$ cat src/rtl/level_timed_data_shift_pkg.sv
// Shared defaults and the launch-point helper for the level-timed serial transmitter.
// Pure constants and functions: no latency and no backpressure.
package level_shift_pkg;

  localparam int unsigned LS_HALF_PERIOD = 5;
  localparam int unsigned LS_DATA_WIDTH  = 8;
  localparam logic [LS_DATA_WIDTH-1:0] LS_DATA = 8'hA5;

  // Divider count at which sda is launched: the middle of the sclk-low level.
  function automatic int unsigned ls_launch_idx(input int unsigned half_period);
    return half_period / 2;
  endfunction

endpackage

$ cat src/rtl/level_timed_data_shift_if.sv
// Serial bus bundle (sclk/sda) between the transmitter and its observer.
// Wires only: no latency and no backpressure.
interface level_timed_data_shift_if;

  logic sclk;
  logic sda;

  modport master (output sclk, output sda);
  modport slave  (input  sclk, input  sda);

endinterface

$ cat src/rtl/level_timed_data_shift_sclk_divider.sv
// Divides clk down to sclk and flags the mid-low launch point for sda.
// sclk is registered; launch is decoded from the current divider state. No backpressure.
module sclk_divider
  import level_shift_pkg::*;
#(
  parameter int unsigned HALF_PERIOD = LS_HALF_PERIOD
) (
  input  logic clk,
  input  logic rst_n,
  output logic o_sclk,
  output logic o_launch
);

  localparam int unsigned CW = (HALF_PERIOD > 1) ? $clog2(HALF_PERIOD) : 1;
  localparam logic [CW-1:0] LAST_CNT   = CW'(HALF_PERIOD - 1);
  localparam logic [CW-1:0] LAUNCH_CNT = CW'(ls_launch_idx(HALF_PERIOD));

  logic [CW-1:0] r_div_cnt;
  logic          r_sclk;

  always_ff @(posedge clk or negedge rst_n) begin
    if (!rst_n) begin
      r_div_cnt <= '0;
      r_sclk    <= 1'b0;
    end else if (r_div_cnt == LAST_CNT) begin
      r_div_cnt <= '0;
      r_sclk    <= ~r_sclk;
    end else begin
      r_div_cnt <= r_div_cnt + CW'(1);
    end
  end

  // Consumed on the same edge by the sda flop, so sda moves one cycle after this state.
  assign o_launch = ~r_sclk && (r_div_cnt == LAUNCH_CNT);
  assign o_sclk   = r_sclk;

endmodule

$ cat src/rtl/level_timed_data_shift.sv
// Free-running serial source: shifts DATA out MSB first on sda, launched mid sclk-low.
// Outputs straight from flops; one bit per 2*HALF_PERIOD clk cycles; no backpressure.
module level_timed_data_shift
  import level_shift_pkg::*;
#(
  parameter int unsigned HALF_PERIOD = LS_HALF_PERIOD,
  parameter int unsigned DATA_WIDTH  = LS_DATA_WIDTH,
  parameter logic [DATA_WIDTH-1:0] DATA = DATA_WIDTH'(LS_DATA)
) (
  input  logic                      clk,
  input  logic                      rst_n,
  level_timed_data_shift_if.master  bus
);

  localparam int unsigned IW = (DATA_WIDTH > 1) ? $clog2(DATA_WIDTH) : 1;
  localparam logic [IW-1:0] MSB_IDX = IW'(DATA_WIDTH - 1);

  generate
    if (HALF_PERIOD < 2) begin : g_bad_half_period
      $error("level_timed_data_shift: HALF_PERIOD must be at least 2");
    end
  endgenerate

  logic          w_sclk;
  logic          w_launch;
  logic [IW-1:0] r_bit_idx;
  logic          r_sda;

  sclk_divider #(
    .HALF_PERIOD (HALF_PERIOD)
  ) u_div (
    .clk      (clk),
    .rst_n    (rst_n),
    .o_sclk   (w_sclk),
    .o_launch (w_launch)
  );

  // sda idles high; words run back to back with no framing.
  always_ff @(posedge clk or negedge rst_n) begin
    if (!rst_n) begin
      r_sda     <= 1'b1;
      r_bit_idx <= MSB_IDX;
    end else if (w_launch) begin
      r_sda     <= DATA[r_bit_idx];
      r_bit_idx <= (r_bit_idx == '0) ? MSB_IDX : (r_bit_idx - IW'(1));
    end
  end

  assign bus.sclk = w_sclk;
  assign bus.sda  = r_sda;

endmodule

$ cat src/flat_wrapper.sv
// flat-port wrapper written by rule: the top's interface ports become plain ports
module level_timed_data_shift_flat import level_shift_pkg::*;
#(
  parameter int unsigned HALF_PERIOD = LS_HALF_PERIOD,
  parameter int unsigned DATA_WIDTH  = LS_DATA_WIDTH,
  parameter logic [DATA_WIDTH-1:0] DATA = DATA_WIDTH'(LS_DATA)
)
  (clk, rst_n, bus_sclk, bus_sda);
  level_timed_data_shift_if bus_i ();
  input  logic clk;
  input  logic rst_n;
  output wire logic [$bits(bus_i.sclk)-1:0] bus_sclk;
  output wire logic [$bits(bus_i.sda)-1:0] bus_sda;
  assign bus_sclk = bus_i.sclk;
  assign bus_sda = bus_i.sda;
  level_timed_data_shift #(.HALF_PERIOD(HALF_PERIOD), .DATA_WIDTH(DATA_WIDTH), .DATA(DATA)) u_core (.clk(clk), .rst_n(rst_n), .bus(bus_i));
endmodule
$ cat config.mk
export PLATFORM = asap7
export DESIGN_NAME = level_timed_data_shift_flat
export DESIGN_NICKNAME = d
export VERILOG_FILES = /design/src/rtl/level_timed_data_shift_pkg.sv /design/src/rtl/level_timed_data_shift_if.sv /design/src/rtl/level_timed_data_shift_sclk_divider.sv /design/src/rtl/level_timed_data_shift.sv /design/src/flat_wrapper.sv
export SDC_FILE = /design/constraint.sdc
export NUM_CORES = 1
export LEC_CHECK = 0
export BUFFER_PORTS_ARGS = -buffer_cell BUFx2_ASAP7_75t_R
export CAP_MARGIN = 20
export CORE_AREA = 1 1 5.1 5.3
export CORNER = WC
export CTS_BUF_LIST = BUFx4_ASAP7_75t_R BUFx8_ASAP7_75t_R BUFx16f_ASAP7_75t_R
export CTS_CLUSTER_DIAMETER = 8
export DETAILED_ROUTE_END_ITERATION = 7
export DIE_AREA = 0 0 6.1 6.3
export PLACE_DENSITY = 0.54
export SYNTH_ARGS = -nofsm -noshare
export SYNTH_HDL_FRONTEND = slang
export SYNTH_HIERARCHICAL = 1
export SYNTH_MINIMUM_KEEP_SIZE = 0
export SYNTH_SLANG_ARGS = --single-unit
$ cat constraint.sdc
# times in ps, capacitances in fF
create_clock -name clk -period 980 [get_ports clk]
set_clock_uncertainty 10 [all_clocks]
set_input_delay 49 -clock clk [delete_from_list [all_inputs] [get_ports clk]]
set_output_delay 49 -clock clk [all_outputs]
set_load 3 [all_outputs]
==> After elaboration in Yosys (flattened, before gate mapping) <==
Memories as Yosys holds them, arrays and structs flattened. A register that Yosys moved wholly into a read port is not among the register bits.
Index checks and enable logic that the tools add are counted.
{ "word_totals": {"register_bits": 7, "latch_bits": 0, "mem_bits_rw": 0, "mem_bits_ro": 8, "output_inout_bits": 2, "elab_cells": 14, "memories": 1} }
{ "mem_list": {"columns": ["memory", "words", "word_bits", "read_ports", "rd_ports_with_merged_regs", "wr", "line", "text"], "rows": [
  ["(no name shown)", 8, 1, 1, 1, 0, "level_timed_data_shift.sv:44", "r_sda <= DATA[r_bit_idx];"]
]} }
{ "classes": {"add_sub_neg": 2, "n_mul": 0, "div": 0, "n_lt_le_gt_ge": 0, "n_eq_ne": 2, "shift": 0, "muxes": 2, "bitwise": 1, "reduce_logical": 3} }
{ "op_table": {"columns": ["op", "count"], "rows": [
  ["$mux 3", 2],
  ["$add 3x1->3 const B", 1],
  ["$eq 3x2->1 const B", 1],
  ["$eq 3x3->1 const B", 1],
  ["$logic_not 3->1", 1],
  ["$sub 3x1->3 const B", 1],
  ["$logic_and 1x1->1", 1],
  ["$logic_not 1->1", 1],
  ["$not 1->1", 1]
]} }

==> Depth between registers and ports, before layout <==
Gate-level depths: netlist (run 1).
{ "logic_depth": {"depth_word": 2, "depth_mapped": 4, "mapped_depth_nobuf": 4} }

==> Hierarchy <==
Netlist (run 1), hierarchy kept.
{ "by_module_without_submodules": {"columns": ["module", "instances", "cells_per_inst", "area_each_um2", "seq_area_each_um2"], "rows": [
  ["sclk_divider", 1, 16, 2.741, 1.516],
  ["level_timed_data_shift", 1, 14, 2.639, 1.516]
]} }

==> Worst setup path before layout (run 1) <==
OpenSTA, ideal clock, no wires.
{ "synth_timing": {"path_type": "register -> register", "startpoint": "register u_core.u_div.r_div_cnt[1]", "endpoint": "register u_core.r_bit_idx[2]", "setup_ps": 39.3, "arrival_ps": 284.7, "t_required_ps": 930.7, "path_slack_ps": 646.0, "stages_incl_launch_ff": 5, "cell_sequence": "DFFASRHQNx1 > INVx1 > AND4x2 > AND3x1 > XNOR2x1"} }
{ "synth_between": {"elab_chain_len": 2} }
{ "synth_lines": {"columns": ["element", "line", "text"], "rows": [
  ["start: declaration", "level_timed_data_shift_sclk_divider.sv:18", "logic [CW-1:0] r_div_cnt;"],
  ["start signal: assignment", "level_timed_data_shift_sclk_divider.sv:29", "r_div_cnt <= r_div_cnt + CW'(1);"],
  ["$eq 3x2->1", "level_timed_data_shift_sclk_divider.sv:34", "assign o_launch = ~r_sclk && (r_div_cnt == LAUNCH_CNT);"],
  ["$logic_and 1x1->1", "level_timed_data_shift_sclk_divider.sv:34", null],
  ["net u_core.w_launch", "level_timed_data_shift.sv:25", "logic w_launch;"],
  ["end signal: assignment", "level_timed_data_shift.sv:45", "r_bit_idx <= (r_bit_idx == '0) ? MSB_IDX : (r_bit_idx - IW'(1));"],
  ["end: declaration", "level_timed_data_shift.sv:26", "logic [IW-1:0] r_bit_idx;"]
]} }
The timed path passes the listed nets, and every way through them passes these cells.
A chain may end at the register's enable or synchronous reset.

==> Worst setup path in the final report (run 1) <==
Ends and elaborated chain as after synthesis.

==> results.json, run 1 <==
{
  "synth_top_area_share_pct": 56.4,
  "power_density_nw_per_um2": 1750,
  "synth_area_leaders": "DFFASRHQNx1, XNOR2x1, XOR2x2",
  "start_util_pct": 32.8,
  "async_reset_ff_share_pct": 100,
  "routed_wirelength_um": 72,
  "clock_path_buffers": 2,
  "ys_seq_area_share_pct": 56.4,
  "r2r_setup_slack_ps": 633,
  "first_pass_iters": 2,
  "pre_cts_slack_ps": 633,
  "post_cts.repair.setup_buffers": 0,
  "io_buffer_count": 3,
  "finalPower_w": 0.0000127,
  "endpoint_kind": "flip-flop",
  "p_clk_share_pct": 53.1,
  "core_region_area_um2": 16.4,
  "syn_inst": 30,
  "cts_resized": 0,
  "whs_ps": 11.5,
  "n_antenna_cell": 0,
  "syn_avg_cell_area_um2": 0.179,
  "ys.flop_type": "DFFASRHQNx1",
  "drv_cap": 0,
  "hold_path.class": "in2async",
  "syn2layout_area_growth_pct": 35.0,
  "worstSetupPathType": "reg2reg",
  "peakVddDrop_v": 0.000384,
  "switchingPower_w": 0.00000281,
  "final_nets": 49,
  "rr_worst_depth": 4,
  "die_h_um": 6.30,
  "cts_max_level": 1,
  "worstSkewPairLatency_ps": 66,
  "worst_slack_ps": 633,
  "synth.most_common_cell": "DFFASRHQNx1",
  "grt_max_degree": 7,
  "yosys_register_bits": 8,
  "power_switching_share_pct": 22.1,
  "cp-start-kind": "flip-flop",
  "cts_tree": "built",
  "fin_crit_ps": 347,
  "cts_hold_buffers": 3,
  "die_w_um": 6.10,
  "seqPwrFrac_pct": 42.5,
  "gp_congestion": 0.457,
  "drt_iter0_markers": 9,
  "hold_viol": 0,
  "timing.final.crit_share_pct": 35.4,
  "numCtsBuffers": 3,
  "timing.rr.start": "u_core/u_div/r_div_cnt[1]",
  "cp.arrival_ps": 371,
  "netlist_area_um2": 5.38,
  "dieArea_um2": 38.4,
  "maxSlewHeadroom_pct": 70.4,
  "path_clk_slew_ps": 19,
  "timing.rr.end": "u_core/r_bit_idx[2]",
  "synth_cell_types": 15,
  "max_freq_mhz": 2880,
  "io-pin-count": 4,
  "cp-startpoint": "u_core/u_div/r_div_cnt[1]",
  "p_int_w": 0.00000982,
  "viasPerCell": 3.64,
  "power_leakage_nw": 80.8,
  "rows": 15,
  "tightest_slew_ps": 94.7,
  "cp_max_fo": 5,
  "post-dp-hpwl_um": 53.7,
  "n_fill_cell": 87,
  "status": "completed",
  "postRouteAntennaNets": 0,
  "finalSetupViolCount": 0,
  "grt_pass1_vias": 280,
  "combPwrFrac_pct": 4.4,
  "drc": 0,
  "worstPathRequired_ps": 1003,
  "overflow": 0,
  "synth_common_cells": "DFFASRHQNx1, XNOR2x1, INVx1",
  "synth_top_area_cell": "DFFASRHQNx1",
  "track_usage_pct": 2.82,
  "rsz0062_at_grt": "no",
  "finalMaxSlewViolations": 0,
  "grt_pass1_wl_um": 124,
  "root_buffer": "BUFx4",
  "dr_total_vias": 273,
  "drive_gt1_share_pct": 40.0,
  "finalSetupTns_ps": 0,
  "post_drt_wl_per_cell_um": 0.960,
  "ys_warn_count": 34,
  "cts.sinks": 8
}
[registers in the layout, indices dropped and copies added, names as in the netlist]
signal and flops:
u_core/r_bit_idx 3, u_core/u_div/r_div_cnt 3, u_core/bus.sda 1, u_core/u_div/o_sclk 1
[worst max path at each step]
| stage | endpoint | slack, ps |
|---|---|---|
| 2_1_floorplan | u_core/r_bit_idx[2] | 646 |
| 5_1_grt | u_core/r_bit_idx[2] | 624 |
| 4_1_cts | u_core/r_bit_idx[2] | 633 |
| 3_3_place_gp | u_core/r_bit_idx[2] | 639 |
| 6_report | u_core/r_bit_idx[2] | 633 |
| 3_5_place_dp | u_core/r_bit_idx[2] | 633 |
[metrics by stage]
stage	cell area [um^2]	util, %	std cells
after global routing	7.26	44.3	75
after CTS	7.26	44.3	75
after detailed placement	6.74	41.1	69
final	7.26	44.3	75
after floorplan	5.64	-	36
after global placement	6.74	41.1	69
[layout by cell type (no fill, tap or decap)]
cell type	n
BUFx4	3
AND2x2	1
INVx2	1
DFFASRHQNx1	8
AND4x2	1
OA21x2	2
AND3x1	1
XNOR2x1	4
OAI21x1	1
TIEHIx1	8
XOR2x2	2
XNOR2x2	1
AND3x2	1
INVx1	3
NOR2x1	1
AO21x1	1
BUFx2	6
[power by group through the flow]
stage	Clock, W	Combinational [W]	Sequential [W]
floorplan	0	0.000000189	0.00000552
global placement	0	0.000000397	0.00000551
detailed placement	0	0.000000403	0.00000551
CTS	0.00000684	0.000000562	0.00000540
global route	0.00000714	0.000000613	0.00000540
finish	0.00000675	0.000000559	0.00000540
[per-layer routing]
layer / vias to the layer above / routed length (um) / track usage (%)
M1: 109 / - / -
M2: 150 / 28 / 6.15
M3: 10 / 34 / 4.23
M4: 4 / 6 / 1.61
M5: 0 / 2 / 2.29
M6: 0 / 0 / 0
M7: - / 0 / 0
[layout make-up]
cell class / count / area (um^2) / area share (%)
Timing Repair Buffer: 6 / 0.437 / 6.02
Clock buffer: 3 / 0.306 / 4.22
Tap cell: 30 / 0.875 / 12.0
Inverter: 4 / 0.190 / 2.61
Multi-Input combinational cell: 16 / 2.07 / 28.5
Tie cell: 8 / 0.350 / 4.82
Sequential cell: 8 / 3.03 / 41.8
[critical path, stage by stage (launching register included)]
cell         delay [ps]
DFFASRHQNx1         119
INVx1                33
AND4x2               70
AND3x1               48
XNOR2x1              34
[kinds of logic after synthesis]
logic type      after synthesis  synth area share (%)
buf+inv                       4                  3.52
xor+xnor                      7                  22.0
other cells                   2                  1.63
compound gates                4                  7.59
simple gates                  5                  8.94
flops                         8                  56.4
(Power assumes the default switching activity.)
==> run 2, diff against run 1 <==
- clock period: 980 -> 360 ps (I/O delays scaled with it)
==> run 2 against run 1 <==
Global-route usage rose by 0.18 points. Wire length shrank 6.9%. Sequential share of layout area is 1.2 points lower. Utilization is 1.3 points higher. Critical endpoint unchanged.
==> results.json, run 2 (same netlist as run 1, synthesis figures left out) <==
{
  "seqPwrFrac_pct": 42.5,
  "fin_crit_ps": 307,
  "rsz0062_at_grt": "no",
  "start_util_pct": 32.8,
  "dr_total_vias": 301,
  "cp.arrival_ps": 332,
  "n_antenna_cell": 0,
  "gp_congestion": 0.458,
  "rows": 15,
  "die_h_um": 6.30,
  "cp-start-kind": "flip-flop",
  "post-dp-hpwl_um": 48.9,
  "whs_ps": 8.61,
  "cts_resized": 0,
  "grt_max_degree": 9,
  "grt_pass1_wl_um": 127,
  "io-pin-count": 4,
  "hold_viol": 0,
  "syn2layout_area_growth_pct": 39.0,
  "finalSetupTns_ps": 0,
  "core_region_area_um2": 16.4,
  "overflow": 0,
  "dp_cells": 72,
  "cts.sinks": 8,
  "grt_pass1_vias": 284,
  "clock_path_buffers": 2,
  "path_clk_slew_ps": 19,
  "endpoint_kind": "flip-flop",
  "switchingPower_w": 0.00000773,
  "cts_max_level": 1,
  "power_density_nw_per_um2": 4620,
  "max_freq_mhz": 3250,
  "postRouteAntennaNets": 0,
  "finalMaxSlewViolations": 0,
  "routed_wirelength_um": 67,
  "viasPerCell": 3.86,
  "root_buffer": "BUFx4",
  "cts_tree": "built",
  "layout_common_cells": "BUFx2, DFFASRHQNx1, TIEHIx1",
  "worstSetupPathType": "reg2reg",
  "first_pass_iters": 1,
  "dieArea_um2": 38.4,
  "peakVddDrop_v": 0.00102,
  "layoutNonFillerInstCount": 78,
  "worstPathRequired_ps": 385,
  "die_w_um": 6.10,
  "io_buffer_count": 3,
  "post_cts.repair.setup_buffers": 0,
  "reg.largest.list": "u_core/r_bit_idx (3), u_core/u_div/r_div_cnt (3)",
  "power_switching_share_pct": 22.4,
  "track_usage_pct": 2.99,
  "final_nets": 52,
  "drt_iter0_markers": 0,
  "final_common_cell": "BUFx2",
  "p_int_w": 0.0000267,
  "maxSlewHeadroom_pct": 77.5,
  "hold_path.class": "in2async",
  "drive_gt1_share_pct": 43.8,
  "finalSetupViolCount": 0,
  "tightest_slew_ps": 72.1,
  "cp_max_fo": 5,
  "combPwrFrac_pct": 4.1,
  "p_clk_share_pct": 53.4,
  "drv_cap": 0,
  "drc": 0,
  "power_leakage_nw": 86.2,
  "numCtsBuffers": 3,
  "worstSkewPairLatency_ps": 66,
  "post_drt_wl_per_cell_um": 0.859,
  "timing.final.crit_share_pct": 85.3,
  "status": "completed"
}
[run 2: repair_timing]
item / 4_1_cts / 5_1_grt
setup endpoints to repair: 0 / 0
hold endpoints to repair: 8 / 0
hold buffers: 3 / 0
[run 2: path summary, 6_finish.rpt]
check	startpoint	endpoint	slack, ps	cells past startpoint
setup reg to reg	u_core/u_div/r_div_cnt[1]	u_core/r_bit_idx[2]	53	4
setup / recovery	u_core/u_div/r_div_cnt[1]	u_core/r_bit_idx[2]	53	4
hold reg to reg	u_core/r_bit_idx[1]	u_core/r_bit_idx[1]	76	1
min in group clk	u_core/r_bit_idx[1]	u_core/r_bit_idx[1]	76	1
hold / removal	rst_n	u_core/u_div/r_div_cnt[0]	9	4
max in group asynchronous	rst_n	u_core/r_bit_idx[0]	286	4
[run 2: worst max-delay path: stages, from the launching register on]
cell	delay, ps
DFFASRHQNx1	91
INVx1	24
AND4x2	68
AND3x1	48
XNOR2x1	35
[run 2: per-layer routing]
layer	up-vias	wire length (um)	global-route usage, %
M7	-	0	0
M6	0	0	0
M5	0	4	2.94
M4	7	12	2.75
M3	20	28	3.91
M2	160	21	5.86
M1	114	-	-
[run 2: power by group through the flow]
stage                       logic (W)  clock network, W  registers, W
after floorplan           0.000000430                 0     0.0000150
after global placement     0.00000101                 0     0.0000150
after detailed placement   0.00000101                 0     0.0000150
after CTS                  0.00000143         0.0000188     0.0000147
after global routing       0.00000156         0.0000196     0.0000147
final                      0.00000143         0.0000184     0.0000147
[run 2: layout make-up]
cell class                 instances  area, um^2
timing repair buffer               9       0.656
sequential                         8        3.03
clock buffer                       3       0.306
tie                                8       0.350
multi-input combinational         16        2.07
inverter                           4       0.190
tap                               30       0.875
fill                              82        8.92
[run 2: per-stage QoR]
step / utilization [%] / area, um^2 / power, W / worst slack (ps)
floorplan: - / 5.64 / 0.0000154 / 26.0
global placement: 42.4 / 6.95 / 0.0000160 / 52.8
detailed placement: 42.4 / 6.95 / 0.0000160 / 49.1
CTS: 45.6 / 7.48 / 0.0000349 / 51.4
global route: 45.6 / 7.48 / 0.0000358 / 42.5
finish: 45.6 / 7.48 / 0.0000346 / 52.8
